File: config.mk
export PLATFORM = ihp-sg13g2
export DESIGN_NAME = flick_debouncer
export DESIGN_NICKNAME = d
export VERILOG_FILES = /design/src/rtl/flick_debouncer_pkg.sv /design/src/rtl/flick_debouncer_sync_chain.sv /design/src/rtl/flick_debouncer.sv
export SDC_FILE = /design/constraint.sdc
export NUM_CORES = 1
export LEC_CHECK = 0
export ABC_CLOCK_PERIOD_IN_PS = 1590
export BUFFER_PORTS_ARGS = -buffer_cell sg13g2_buf_2
export CAP_MARGIN = 20
export CORE_UTILIZATION = 50
export DETAILED_ROUTE_END_ITERATION = 10
export PLACE_DENSITY = 0.78
export REMOVE_ABC_BUFFERS = 1
export SYNTH_ARGS = -nofsm -noshare
export SYNTH_HDL_FRONTEND = slang
export SYNTH_HIERARCHICAL = 1
export SYNTH_SLANG_ARGS = --single-unit
export TNS_END_PERCENT = 100
File: constraint.sdc
create_clock -name clk -period 1.59 [get_ports clk]
set_clock_uncertainty 0.1 [all_clocks]
set_input_delay 0.0795 -clock clk [delete_from_list [all_inputs] [get_ports clk]]
set_output_delay 0.0795 -clock clk [all_outputs]
set_load 0.05 [all_outputs]
File: src/rtl/flick_debouncer_pkg.sv
// Shared FSM encoding and helpers for the flick push-button debouncer.
// Latency: none (types and functions only). Backpressure: not applicable.
// Imported by the debouncer top level.
package flick_debouncer_pkg;

  typedef enum logic [1:0] {
    S_LOW      = 2'd0,
    S_RISE_CHK = 2'd1,
    S_HIGH     = 2'd2,
    S_FALL_CHK = 2'd3
  } state_t;

  localparam logic [7:0] BOUNCE_MAX = 8'hFF;

  // Bounce counter sticks at its ceiling so heavy chatter never reads as low activity.
  function automatic logic [7:0] sat_inc8(input logic [7:0] v);
    return (v == BOUNCE_MAX) ? v : v + 8'd1;
  endfunction

endpackage

File: src/rtl/flick_debouncer_sync_chain.sv
// Multi-flop synchroniser bringing the asynchronous button pin into clk.
// Latency: STAGES cycles. Backpressure: none, samples every cycle.
// Cleared asynchronously to 0 by the active-low reset.
module sync_chain #(
  parameter int STAGES = 2
) (
  input  logic clk,
  input  logic reset,
  input  logic d,
  output logic q
);

  logic [STAGES-1:0] sr;

  always_ff @(posedge clk or negedge reset) begin
    if (!reset) sr <= '0;
    else        sr <= {sr[STAGES-2:0], d};
  end

  assign q = sr[STAGES-1];

endmodule

File: src/rtl/flick_debouncer.sv
// Debounces the flick button: clean level, press/release/long-press strobes, bounce counter.
// Latency: level and strobe appear SYNC_STAGES+DB_CYCLES edges after a clean pin change.
// Backpressure: none; strobes are single-cycle and cannot be stalled.
module flick_debouncer
  import flick_debouncer_pkg::*;
#(
  parameter int SYNC_STAGES = 2,
  parameter int DB_CYCLES   = 500000,
  parameter int LONG_CYCLES = 50000000,
  parameter int CNT_W       = 26
) (
  input  logic       clk,
  input  logic       reset,
  input  logic       flick_raw,
  output logic       flick_level,
  output logic       flick_rise,
  output logic       flick_fall,
  output logic       long_press,
  output logic [7:0] bounce_cnt
);

  localparam logic [CNT_W-1:0] DB_LAST   = CNT_W'(DB_CYCLES - 1);
  localparam logic [CNT_W-1:0] LONG_LAST = CNT_W'(LONG_CYCLES - 1);
  localparam logic [CNT_W-1:0] LONG_MAX  = CNT_W'(LONG_CYCLES);

  logic             s;
  state_t           state_q, state_d;
  logic [CNT_W-1:0] dcnt_q, dcnt_d;
  logic [CNT_W-1:0] hcnt_q, hcnt_d;
  logic             level_q, level_d;
  logic             rise_q, rise_d;
  logic             fall_q, fall_d;
  logic             long_q, long_d;
  logic [7:0]       bcnt_q, bcnt_d;

  sync_chain #(.STAGES(SYNC_STAGES)) u_sync (
    .clk   (clk),
    .reset (reset),
    .d     (flick_raw),
    .q     (s)
  );

  always_ff @(posedge clk or negedge reset) begin
    if (!reset) begin
      state_q <= S_LOW;
      dcnt_q  <= '0;
      hcnt_q  <= '0;
      level_q <= 1'b0;
      rise_q  <= 1'b0;
      fall_q  <= 1'b0;
      long_q  <= 1'b0;
      bcnt_q  <= '0;
    end else begin
      state_q <= state_d;
      dcnt_q  <= dcnt_d;
      hcnt_q  <= hcnt_d;
      level_q <= level_d;
      rise_q  <= rise_d;
      fall_q  <= fall_d;
      long_q  <= long_d;
      bcnt_q  <= bcnt_d;
    end
  end

  always_comb begin
    state_d = state_q;
    dcnt_d  = dcnt_q;
    hcnt_d  = hcnt_q;
    level_d = level_q;
    rise_d  = 1'b0;
    fall_d  = 1'b0;
    long_d  = 1'b0;
    bcnt_d  = bcnt_q;

    // Hold time keeps running through a release check, so a bounce back to
    // S_HIGH finds the counter already saturated and cannot fire long_press twice.
    if (state_q == S_HIGH || state_q == S_FALL_CHK) begin
      if (hcnt_q != LONG_MAX) hcnt_d = hcnt_q + 1'b1;
      if (hcnt_q == LONG_LAST) long_d = 1'b1;
    end

    case (state_q)
      S_LOW: begin
        if (s) begin
          state_d = S_RISE_CHK;
          dcnt_d  = CNT_W'(1);
        end
      end
      S_RISE_CHK: begin
        if (!s) begin
          state_d = S_LOW;
          bcnt_d  = sat_inc8(bcnt_q);
        end else if (dcnt_q == DB_LAST) begin
          state_d = S_HIGH;
          level_d = 1'b1;
          rise_d  = 1'b1;
          hcnt_d  = '0;
        end else begin
          dcnt_d = dcnt_q + 1'b1;
        end
      end
      S_HIGH: begin
        if (!s) begin
          state_d = S_FALL_CHK;
          dcnt_d  = CNT_W'(1);
        end
      end
      S_FALL_CHK: begin
        if (s) begin
          state_d = S_HIGH;
          bcnt_d  = sat_inc8(bcnt_q);
        end else if (dcnt_q == DB_LAST) begin
          state_d = S_LOW;
          level_d = 1'b0;
          fall_d  = 1'b1;
        end else begin
          dcnt_d = dcnt_q + 1'b1;
        end
      end
      default: state_d = S_LOW;
    endcase
  end

  assign flick_level = level_q;
  assign flick_rise  = rise_q;
  assign flick_fall  = fall_q;
  assign long_press  = long_q;
  assign bounce_cnt  = bcnt_q;

endmodule

# Yosys cells after proc, flatten, opt, wreduce, memory -nomap -nowiden
# Cells that the tools add are included.
[op_classes]
n_mux = 34
eq_ne = 17
add_sub_neg = 3
n_reduce_logical = 7
[ops]
columns = ["op", "count"]
rows = [
  ["2-to-1 mux 26 bit", 10],
  ["case mux 26 bit (4 select lines)", 1],
  ["adder 26 x 1 -> 26 bit, second input constant", 2],
  ["== test 26 x 19 -> 1 bit, second input constant", 1],
  ["== test 26 bit, second input constant", 1],
  ["inequality test 26 bit, second input constant", 1],
  ["2-to-1 mux 8 bit", 3],
  ["case mux 8 bit (2 select lines)", 1],
  ["2-to-1 mux 2 bit", 6],
  ["2-to-1 mux 1 bit", 11],
  ["adder 8 x 1 -> 8 bit, second input constant", 1],
  ["== test 8 bit, second input constant", 1],
  ["inequality test 2 x 1 -> 1 bit, second input constant", 4],
  ["inequality test 2 bit, second input constant", 4],
  ["case mux 2 bit (4 select lines)", 1],
  ["AND reduction 4 bit", 2],
  ["AND reduction 5 bit", 1],
  ["== test 2 bit, second input constant", 2],
  ["inequality test 3 x 1 -> 1 bit, second input constant", 1],
  ["inequality test 3 bit, second input constant", 1],
  ["AND reduction 3 bit", 1],
  ["== test 2 x 1 -> 1 bit, second input constant", 1],
  ["zero test 2 bit", 1],
  ["case mux 1 bit (2 select lines)", 1],
  ["2 further kinds", 2],
]
[word_totals]
word_cells = 70
in_bits = 3
out_inout_bits = 12
register_bits = 68

# Longest topological paths before layout
# Gate-level depths: netlist of the first run.
[logic_depth]
depth_word = 6
mapped_depth = 7
depth_no_buf = 5

# Modules after synthesis
# Netlist of the first run, hierarchy kept.
[by_module_without_submodules]
columns = ["module", "area_per_inst_um2", "seq_area_each_um2", "instances", "cells_per_inst"]
rows = [
  ["flick_debouncer", 6159.7, 3233.3, 1, 352],
  ["sync_chain", 98.0, 98.0, 1, 2],
]

# Worst setup path after synthesis of the first run
# Ideal clock, no wire load.
[synth_timing]
path_kind = "reg-to-reg"
startpoint = "reg dcnt_q[0]"
endpoint = "reg hcnt_q[12]"
t_required_ns = 1.372
stages_incl_launch_ff = 8
path_slack_ns = 0.166
arrival_ns = 1.206
period_less_slack_ns = 1.424
setup_ns = 0.118
path_buffers = 2
path_cell_list = "dfrbpq_1 -> nand4_1 -> nor2_1 -> nand4_1 -> buf_4 -> nor3_2 -> buf_8 -> nor2_1"
[synth_via]
elab_chain_len = 4
[synth_rtl]
columns = ["element", "line_no", "rtl"]
rows = [
  ["start: declaration", "flick_debouncer.sv:28", "logic [CNT_W-1:0] dcnt_q, dcnt_d;"],
  ["start signal: assignment", "flick_debouncer.sv:55", "dcnt_q <= dcnt_d;"],
  ["== test 26 x 19 -> 1 bit", "flick_debouncer.sv:93", "end else if (dcnt_q == DB_LAST) begin"],
  ["2-to-1 mux 26 bit", "flick_debouncer.sv:93", ""],
  ["2-to-1 mux 26 bit", "flick_debouncer.sv:90", "if (!s) begin"],
  ["2-to-1 mux 26 bit", "flick_debouncer.sv:82", "case (state_q)"],
  ["net hcnt_d[12]", "flick_debouncer.sv:29", "logic [CNT_W-1:0] hcnt_q, hcnt_d;"],
  ["end signal: assignment", "flick_debouncer.sv:56", "hcnt_q <= hcnt_d;"],
  ["end: declaration", "flick_debouncer.sv:29", ""],
]
# The timed path passes the listed nets, and every way through them passes these cells.
# A chain may end at the register's enable or synchronous reset.

# Worst setup path in the final report of the first run
[layout_timing]
startpoint = "reg dcnt_q[3]"
endpoint = "reg level_q, in the netlist flick_level"
[layout_via]
elab_chain_len = 3
word_cells_on_any_way = 4
cone_classes = "eq/ne (3); reduce/logical (1)"
[layout_rtl]
columns = ["element", "line_no", "rtl"]
rows = [
  ["== test 26 x 19 -> 1 bit (*)", "flick_debouncer.sv:93, flick_debouncer.sv:112", ""],
  ["inequality test 2 bit (no line) or inequality test 2 x 1 -> 1 bit (tied branches)", "-", ""],
  ["AND reduction 5 bit (no line) (*)", "-", ""],
  ["end signal: assignment", "flick_debouncer.sv:57", "level_q <= level_d;"],
  ["end: declaration", "flick_debouncer.sv:30", "logic level_q, level_d;"],
]
# Mark *: on every way between the ends. The rest lies on a longest branch, timed or not.

==> impl_results.md, run 1 <==
* Status: finished with violations
* Failing checks: max-fanout violations
* Rel. slew slack at 0.862
* Total GRT Usage at 0.0656
* Syn Std Cell Area at 6260 sq um
* Worst-path clk slew at 0.03 ns
* Multi-input logic area at 2750 sq um
* Kind of critical path: reg -> reg
* Switching share of power at 0.188
* F_max at 675 MHz
* Metal3 routed WL at 4.09 mm
* CP endpoint kind: flip-flop
* RSZ-0062 raised after global routing: false
* Most frequent cells in the layout: 67 x dfrbpq_1, 41 x nor2_1, 35 x buf_1
* XOR/XNOR Fraction of Synth Area at 0.0928
* Worst-path fanout max at 6
* Library cells used by synthesis at 31
* Fin util at 0.578
* Layout cell share with drive strength beyond 1 at 0.101
* Number of H-tree levels at 4
* Synth Instances at 354
* Routed wl Metal4 at 272 um
* FF+latch area at 3330 sq um
* DR vias at 2683
* Crit-path cells: nand4_1, buf_2, nor2_1, nand4_1, buf_2, buf_1, o21ai_1, a21oi_1
* WL/cell at 22.4 um
* ANT cells at 0
* Worst min-delay path class: reg -> reg
* Ys Warns at 4
* Core Rows at 29
* Slew Limit Fails at 0
* Hold Vio Cnt, Final at 0
* Pint at 3320 uW
* Post-DP HPWL at 7.02 mm
* Total CTS buffers at 17
* Fin crit share at 0.931
* Max Cap Viol at 0
* Max stage delay cell, worst path: dfrbpq_1
* Gp weighted congestion at 0.533
* Layout net count at 419
* Wl on Metal2 at 5.17 mm
* Core area at 12200 sq um
* Fin Setup TNS at 0 ns
* Clock share of power at 0.309
* R2r worst-path depth at 8
* Logic pwr share at 0.075
* GRT Residual Overflow at 0
* Largest family of logic cells by synthesized area: simple AND/OR/NAND/NOR gates
* CTS root buffer: buf_4
* Starting density of the core at 0.513
* Drt drc at 0
* Clk sinks at 68
* Seq/Total Area, Yosys at 0.532
* Tapcells at 0
* Startpoint types: flip-flop
* Vias in the first global route at 2738
* Worst-case clock buffer depth at 2
* Mux contribution to synthesized area at 0.0174
* Largest net degree at the start of global routing at 17
* Req. time, crit path at 1.69 ns
* Worst-skew pair later-pin latency at 0.33 ns
* IO buf count at 14
* 1st-iter DRT viols at 176
* CTS tree: done
* DIE AREA at 21600 sq um
* WHS Path Cells at 0
* Power Density at 580 nW/um^2
* Initial antenna violation count at 0
* Die Wd at 147 um
* Compound-Gate Fraction of Synth Area at 0.0614
* Net Switching at 770 uW
* Num ports at 15
* Commonest non-fill, non-tap cell in the layout: dfrbpq_1
* Setup violations, final at 0
* DRT Pass-1 Iters at 4
* Max-fanout violation count at 1
* ANT nets after route at 0
* Area growth, synth to finish at 12.8%
* Leakage power at 0.363 uW
* Detailed Route WL at 9.54 mm
* Register bit count reported by yosys at 68
* Post-route minimum period at 1.48 ns
* Delay of the slowest cell on the worst path at 0.21 ns
* Final Total Pwr at 4090 uW
* Worst EP arrival at 1.58 ns
* FILL cells at 624
* Simple-Gate Fraction of Synth Area at 0.264
* Maximum vdd drop at 6.75 mV
* First-pass GRT wire length at 16.3 mm
* Slew @ Worst Pin at 0.345 ns
* Post-DR vias/cell at 6.30
* Die Ht at 147 um
* Post-Syn Area per Cell at 17.7 sq um
* Reg power frac at 0.616
## cell families (layout without fill, tap and decap cells)
family          after synthesis  in the layout
simple gates                176            176
flops                        68             68
xor+xnor                     40             40
compound gates               39             39
buf+inv                      25             97
mux                           6              6
## metrics by stage
step	instance area [sq um]	setup slack, ns	cells	hold WS, ns
3_3_place_gp	6530	0.140	393	0.0742
2_1_floorplan	6120	-0.347	341	0.0117
6_report	7060	0.110	426	0.0923
3_5_place_dp	6530	0.0741	393	0.0747
5_1_grt	7060	0.00430	426	0.0923
4_1_cts	7020	0.0566	424	0.0961
## flip-flops by register name, indices dropped and copies added (netlist names)
name and count:
dcnt_q 26, hcnt_q 26, bounce_cnt 8, state_q 2
u_sync/sr 2, flick_fall 1, flick_level 1, flick_rise 1
long_press 1
## worst max-delay path, delay by kind of cell, from the launching register on
kind	cells	cell delay, ns
simple gates	3	0.41
buf+inv	3	0.40
compound gates	2	0.22
flops	1	0.21
## repair_timing
item	in CTS	in global routing
hold buffers	2	0
endpoints found under the hold margin	4	0
resized for setup	0	6
setup buffers	0	2
setup endpoints to repair	0	30
## cell usage after synthesis
master	count	area [sq um]
dfrbpq_1	68	3330
nor2_1	41	298
nand2_1	28	203
xor2_1	27	392
nand3_1	26	236
nand4_1	23	250
o21ai_1	17	154
nor3_1	13	118
xnor2_1	13	189
a21oi_1	12	109
inv_1	12	65.3
and2_1	8	72.6
buf_1	8	58.1
and4_1	6	87.1
mux2_1	6	109
nor4_1	6	65.3
a21o_1	5	63.5
and3_1	5	63.5
nand2b_1	5	45.4
a22oi_1	4	43.4
or4_1	4	58.1
or3_1	3	38.1
buf_2	2	18.1
buf_8	2	47.2
nand3b_1	2	25.4
nor2b_1	2	18.1
nor4_2	2	43.5
a221oi_1	1	14.5
buf_4	1	14.5
nor2_2	1	10.9
nor3_2	1	16.3
## power by group through the flow
stage / combinational [uW] / sequential, uW / clock [uW]
after CTS: 309 / 2520 / 1290
after global routing: 329 / 2530 / 1370
after global placement: 299 / 2530 / 0
after floorplan: 77.6 / 2640 / 0
after detailed placement: 304 / 2540 / 0
final: 306 / 2520 / 1270
## routing by layer
layer   GRT usage  share of wire
Metal2      0.170           0.54
Metal3      0.100           0.43
Metal4          0          0.029
Metal5          0              0
## layout make-up
class / count / share of cell area
multi-input cells: 261 / 0.389
repair buffers: 56 / 0.0650
clock buffers: 17 / 0.0555
inverters: 12 / 0.00925
clock inverters: 12 / 0.00925
flip-flops and latches: 68 / 0.472
## final timing paths
check | start | endpoint | slack, ns
max | dcnt_q[3]$_DFFE_PN0P_ | flick_level$_DFFE_PN0P_ | 0.11
min | u_sync/sr[0]$_DFF_PN0_ | u_sync/sr[1]$_DFF_PN0_ | 0.09
max reg2reg | dcnt_q[3]$_DFFE_PN0P_ | flick_level$_DFFE_PN0P_ | 0.11
min reg2reg | u_sync/sr[0]$_DFF_PN0_ | u_sync/sr[1]$_DFF_PN0_ | 0.09
max in group asynchronous | reset | dcnt_q[2]$_DFFE_PN0P_ | 0.66
min in group asynchronous | reset | hcnt_q[8]$_DFF_PN0_ | 0.33
(Power assumes the default switching activity.)
==> run 2, diff against run 1 <==
- CAP_MARGIN: 20 -> unset
- PLACE_DENSITY: 0.78 -> 0.68
==> run 2 against run 1 <==
Compared with the run above: the flow still finishes with violations (max-fanout violations); setup slack gained 0.0054 ns; wire length shrank 2.0%; sequential share of layout area shrank 0.82 points; global-route usage shrank 0.15 points; final cell count grew 3.5%.
==> impl_results.md, run 2 (synthesis gave the netlist of run 1 again) <==
* Fin Hold WS at 0.108 ns (was 0.0923 ns)
* ANT cells at 0 (unchanged)
* Post-DR vias/cell at 6.20 (was 6.30)
* WHS Path Cells at 0 (unchanged)
* DR vias at 2735 (was 2683)
* Tapcells at 0 (unchanged)
* R2r worst-path depth at 8 (unchanged)
* Worst-skew pair later-pin latency at 0.33 ns (about the same)
* Area growth, synth to finish at 14.8% (was 12.8%)
* Routed wl Metal4 at 109 um (was 272 um)
* Total GRT Usage at 0.0641 (was 0.0656)
* Rel. slew slack at 0.857 (was 0.862)
* Post-route minimum period at 1.48 ns (about the same)
* Wl on Metal2 at 4.92 mm (was 5.17 mm)
* Cell family with most CP delay: simple AND/OR/NAND/NOR gates (unchanged)
* Fin Setup TNS at 0 ns (unchanged)
* Max Cap Viol at 0 (unchanged)
* Most frequent cells in the layout: 68 x dfrbpq_1, 46 x buf_1, 41 x nor2_1 (was 67 x dfrbpq_1, 41 x nor2_1, 35 x buf_1)
* Crit-path cells: or4_1, nor4_1, nand4_1, buf_2, nor3_2, buf_8, buf_2, nor2_1 (was nand4_1, buf_2, nor2_1, nand4_1, buf_2, buf_1, o21ai_1, a21oi_1)
* Startpoint types: flip-flop (unchanged)
* ANT nets after route at 0 (unchanged)
* Slew Limit Fails at 0 (unchanged)
* Commonest non-fill, non-tap cell in the layout: dfrbpq_1 (unchanged)
* Clk sinks at 68 (unchanged)
* CP endpoint kind: flip-flop (unchanged)
* Core area at 12200 sq um (unchanged)
* Worst-path fanout max at 7 (was 6)
* RR Endpoint: hcnt_q[14]$_DFF_PN0_ (was flick_level$_DFFE_PN0P_)
* Fin crit share at 0.928 (was 0.931)
* CTS root buffer: buf_4 (unchanged)
* Critical path buffer and inverter count at 3 (unchanged)
* Hold Vio Cnt, Final at 0 (unchanged)
* Max stage delay cell, worst path: dfrbpq_1 (unchanged)
* Delay of the slowest cell on the worst path at 0.21 ns (about the same)
* Worst-path clk slew at 0.03 ns (about the same)
* Post-DP HPWL at 6.82 mm (was 7.02 mm)
* Num ports at 15 (unchanged)
* DIE AREA at 21600 sq um (unchanged)
* Die Ht at 147 um (unchanged)
* Layout cell share with drive strength beyond 1 at 0.0998 (was 0.101)
* Reg2Reg Setup Slack at 0.11 ns (about the same)
* Drt drc at 0 (unchanged)
* F_max at 678 MHz (was 675 MHz)
* DRT Pass-1 Iters at 4 (unchanged)
* RSZ-0062 raised after global routing: false (unchanged)
* Status: finished with violations (unchanged)
* Gp weighted congestion at 0.499 (was 0.533)
* 1st-iter DRT viols at 171 (was 176)
* Power Density at 571 nW/um^2 (was 580 nW/um^2)
* Starting density of the core at 0.513 (unchanged)
* GRT Residual Overflow at 0 (unchanged)
* WL/cell at 21.2 um (was 22.4 um)
* Total CTS buffers at 17 (unchanged)
* Leakage power at 0.349 uW (was 0.363 uW)
* Die Wd at 147 um (unchanged)
* Worst R2R Start: dcnt_q[22]$_DFFE_PN0P_ (was dcnt_q[3]$_DFFE_PN0P_)
* Max-fanout violation count at 1 (unchanged)
* First-pass GRT wire length at 16.0 mm (was 16.3 mm)
* Worst EP arrival at 1.59 ns (was 1.58 ns)
* Largest net degree at the start of global routing at 17 (unchanged)
* Req. time, crit path at 1.71 ns (was 1.69 ns)
* Worst-case clock buffer depth at 2 (unchanged)
* Hold EP: u_sync/sr[1]$_DFF_PN0_ (unchanged)
* Kind of critical path: reg -> reg (unchanged)
* Layout net count at 434 (was 419)
* Core Rows at 29 (unchanged)
* Metal3 routed WL at 4.32 mm (was 4.09 mm)
* IO buf count at 14 (unchanged)
* Worst min-delay path class: reg -> reg (unchanged)
* Critical path's most frequent cell: buf_2
* Number of H-tree levels at 4 (unchanged)
* Slew @ Worst Pin at 0.360 ns (was 0.345 ns)
* Initial antenna violation count at 0 (unchanged)
* HP Start: u_sync/sr[0]$_DFF_PN0_ (unchanged)
* Maximum vdd drop at 8.41 mV (was 6.75 mV)
* CTS tree: done (unchanged)
* Vias in the first global route at 2777 (was 2738)
* Failing checks: max-fanout violations (unchanged)
* Detailed Route WL at 9.35 mm (was 9.54 mm)
* Setup violations, final at 0 (unchanged)
==> run 2: changes by cell type in the layout (fill, tap and decap cells not counted) <==
cell / change
nor4_2: -2
buf_1: +11
dfrbpq_2: -1
dfrbpq_1: +1
nor4_1: +2
buf_8: +2
buf_2: +2
==> run 2: worst max path at each step <==
stage,startpoint,endpoint,slack (ns),cells past startpoint
after floorplan,state_q[0]$_DFFE_PN0P_,flick_rise$_DFF_PN0_,-0.35,4
after global placement,dcnt_q[22]$_DFFE_PN0P_,hcnt_q[12]$_DFF_PN0_,0.06,7
after detailed placement,dcnt_q[22]$_DFFE_PN0P_,hcnt_q[14]$_DFF_PN0_,0.04,7
after CTS,dcnt_q[22]$_DFFE_PN0P_,hcnt_q[14]$_DFF_PN0_,0.02,7
after global routing,dcnt_q[3]$_DFFE_PN0P_,hcnt_q[14]$_DFF_PN0_,0.003,9
final,dcnt_q[22]$_DFFE_PN0P_,hcnt_q[14]$_DFF_PN0_,0.11,8
==> run 2: timing repair <==
action,in CTS,in global routing
endpoints found under the hold margin,3,0
hold buffers,2,0
gates resized for setup,0,4
setup buffers,0,5
endpoints found under the setup margin,0,22
==> run 2: power by group <==
group	internal, uW	total (uW)	switching [uW]
Combinational	102	327	225
Sequential	2450	2510	58.8
Clock	780	1270	491
==> run 2: area by class of cell <==
class / count / area (sq um)
Inverter: 12 / 65.3
Timing Repair Buffer: 71 / 604
Clock inverter: 12 / 65.3
Fill cell: 650 / 5030
Sequential cell: 68 / 3330
Multi-Input combinational cell: 261 / 2720
Clock buffer: 17 / 392
==> run 2: per-layer routing <==
layer | global-route usage | vias up | share of wire
Metal2 | 0.159 | 1227 | 0.53
Metal4 | 0 | 0 | 0.012
Metal3 | 0.104 | 39 | 0.46
Metal1 | - | 1469 | -
Metal5 | 0 | - | 0
==> run 2: per-stage QoR <==
| step | setup WS [ns] | instance area [sq um] | utilization | instances | total power (uW) |
|---|---|---|---|---|---|
| after floorplan | -0.347 | 6120 | - | 341 | 2720 |
| after global routing | 0.00311 | 7180 | 0.588 | 441 | 4250 |
| after global placement | 0.0593 | 6620 | 0.542 | 405 | 2850 |
| after detailed placement | 0.0391 | 6620 | 0.542 | 405 | 2850 |
| after CTS | 0.0248 | 7110 | 0.582 | 436 | 4130 |
| final | 0.115 | 7180 | 0.588 | 441 | 4100 |
==> run 3, diff against run 2 <==
- BUFFER_PORTS_ARGS: -buffer_cell sg13g2_buf_2 -> unset
- DONT_BUFFER_PORTS: unset -> 1
- PLACE_DENSITY: 0.68 -> 0.67
==> run 3 against run 2 <==
Compared with the run above: the flow still finishes with violations (max-fanout violations); global-route usage fell by 0.11 points; die area unchanged; largest power group unchanged; flip-flop and latch count did not move; sequential share of layout area rose by 1.0 points; core utilization decreased by 1.2 points; setup slack better by 0.0091 ns; final cell count shrank 6.3%; wire length is 3.4% lower; sequential power is essentially flat; register-to-register slack barely moved.
==> impl_results.md, run 3 (synthesis gave the netlist of run 1 again) <==
* Status: finished with violations (unchanged)
* Failing checks: max-fanout violations (unchanged)
* First-pass GRT wire length at 15.7 mm (was 16.0 mm)
* DR vias at 2638 (was 2735)
* Post-DR vias/cell at 6.39 (was 6.20)
* Number of H-tree levels at 4 (unchanged)
* Kind of critical path: reg -> reg (unchanged)
* Worst EP arrival at 1.57 ns (was 1.59 ns)
* CP endpoint kind: flip-flop (unchanged)
* Worst-case clock buffer depth at 2 (unchanged)
* DR top layer: Metal4 (unchanged)
* Metal3 routed WL at 4.29 mm (was 4.32 mm)
* Maximum vdd drop at 7.94 mV (was 8.41 mV)
* Critical path buffer and inverter count at 3 (unchanged)
* Hold Vio Cnt, Final at 0 (unchanged)
* Starting density of the core at 0.513 (unchanged)
* Rel. slew slack at 0.873 (was 0.857)
* DRT Pass-1 Iters at 4 (unchanged)
* Core area at 12200 sq um (unchanged)
* Commonest non-fill, non-tap cell in the layout: dfrbpq_1 (unchanged)
* F_max at 682 MHz (was 678 MHz)
* Post-route minimum period at 1.47 ns (was 1.48 ns)
* Die Wd at 147 um (unchanged)
* Worst-skew pair later-pin latency at 0.33 ns (about the same)
* FILL cells at 642 (was 650)
* CTS tree: done (unchanged)
* Fin Hold WS at 0.0556 ns (was 0.108 ns)
* Layout cell share with drive strength beyond 1 at 0.0751 (was 0.0998)
* Core Rows at 29 (unchanged)
* ANT nets after route at 0 (unchanged)
* Fin util at 0.576 (was 0.588)
* Die Ht at 147 um (unchanged)
* Max-fanout violation count at 2 (was 1)
* Fin crit share at 0.922 (was 0.928)
* Wl on Metal2 at 4.57 mm (was 4.92 mm)
* Max Cap Viol at 0 (unchanged)
* IO buf count at 0 (was 14)
* Worst-path clk slew at 0.03 ns (about the same)
* Area growth, synth to finish at 12.3% (was 14.8%)
* 1st-iter DRT viols at 236 (was 171)
* DIE AREA at 21600 sq um (unchanged)
* Layout net count at 406 (was 434)
* Detailed Route WL at 9.03 mm (was 9.35 mm)
* Power Density at 578 nW/um^2 (was 571 nW/um^2)
* Drt drc at 0 (unchanged)
* Crit-path cells: nand4_1, buf_1, nor2_1, nand4_1, buf_2, buf_1, o21ai_1, o21ai_1 (was or4_1, nor4_1, nand4_1, buf_2, nor3_2, buf_8, buf_2, nor2_1)
* Delay of the slowest cell on the worst path at 0.23 ns (was 0.21 ns)
* Num ports at 15 (unchanged)
* Most frequent cells in the layout: 68 x dfrbpq_1, 41 x nor2_1, 32 x buf_1 (was 68 x dfrbpq_1, 46 x buf_1, 41 x nor2_1)
* Setup violations, final at 0 (unchanged)
* Gp weighted congestion at 0.500 (was 0.499)
* Placed Cells at 379 (was 405)
* Tapcells at 0 (unchanged)
* Req. time, crit path at 1.69 ns (was 1.71 ns)
* Total CTS buffers at 17 (unchanged)
* Initial antenna violation count at 0 (unchanged)
* GRT Residual Overflow at 0 (unchanged)
* Leakage power at 0.361 uW (was 0.349 uW)
* Vias in the first global route at 2697 (was 2777)
* Post-placement setup slack at 0.0956 ns (was 0.0391 ns)
* Total GRT Usage at 0.0629 (was 0.0641)
* Startpoint types: flip-flop (unchanged)
* Finished Layout Cells at 413 (was 441)
* WL/cell at 21.9 um (was 21.2 um)
* CTS root buffer: buf_4 (unchanged)
* Worst min-delay path class: in -> reg (was reg -> reg)
* Cell family with most CP delay: buffers and inverters (was simple AND/OR/NAND/NOR gates)
* Post-DP HPWL at 6.19 mm (was 6.82 mm)
* Slew @ Worst Pin at 0.319 ns (was 0.360 ns)
* Routed wl Metal4 at 164 um (was 109 um)
* Largest net degree at the start of global routing at 69 (was 17)
* Max stage delay cell, worst path: dfrbpq_1 (unchanged)
* Worst-path fanout max at 6 (was 7)
* ANT cells at 0 (unchanged)
* Clk sinks at 68 (unchanged)
* Setup ws final at 0.124 ns (was 0.115 ns)
* Slew Limit Fails at 0 (unchanged)
==> run 3: layout make-up <==
| class | instances | area, sq um | area share |
|---|---|---|---|
| inverter | 12 | 65.3 | 0.00929 |
| multi-input combinational | 261 | 2730 | 0.389 |
| clock buffer | 17 | 392 | 0.0558 |
| timing repair buffer | 43 | 441 | 0.0627 |
| clock inverter | 12 | 65.3 | 0.00929 |
| sequential | 68 | 3330 | 0.474 |
==> run 3: metrics by stage <==
stage	TNS (ns)	power, uW	cell area (sq um)
after global routing	-0.00460	4200	7030
after CTS	0	4060	6920
final	0	4060	7030
after detailed placement	0	2800	6450
after global placement	0	2790	6450
after floorplan	-8.27	2720	6120
==> run 3: metal layers <==
layer,up-vias,track usage
Metal5,-,0
Metal2,1202,0.154
Metal4,0,0
Metal3,29,0.104
Metal1,1407,-
==> run 3: power breakdown <==
part	internal, uW	switching (uW)
clock	780	477
combinational	80.6	239
sequential	2450	37.9
==> run 3: what timing repair did <==
item | CTS | global route
hold endpoints to repair | 69 | 68
hold buffers | 1 | 2
endpoints found under the setup margin | 0 | 31
resized for setup | 0 | 3
setup buffers | 0 | 2
==> run 3: path summary, 6_finish.rpt <==
path / startpoint / to / slack (ns) / depth (start not counted)
setup / recovery: dcnt_q[2]$_DFFE_PN0P_ / hcnt_q[2]$_DFF_PN0_ / 0.12 / 8
hold / removal: flick_raw / u_sync/sr[0]$_DFF_PN0_ / 0.06 / 1
setup reg to reg: dcnt_q[2]$_DFFE_PN0P_ / hcnt_q[2]$_DFF_PN0_ / 0.12 / 8
hold reg to reg: u_sync/sr[0]$_DFF_PN0_ / u_sync/sr[1]$_DFF_PN0_ / 0.12 / 0
max in group asynchronous: reset / dcnt_q[4]$_DFFE_PN0P_ / 1.00 / 2
min in group asynchronous: reset / hcnt_q[5]$_DFF_PN0_ / 0.34 / 2
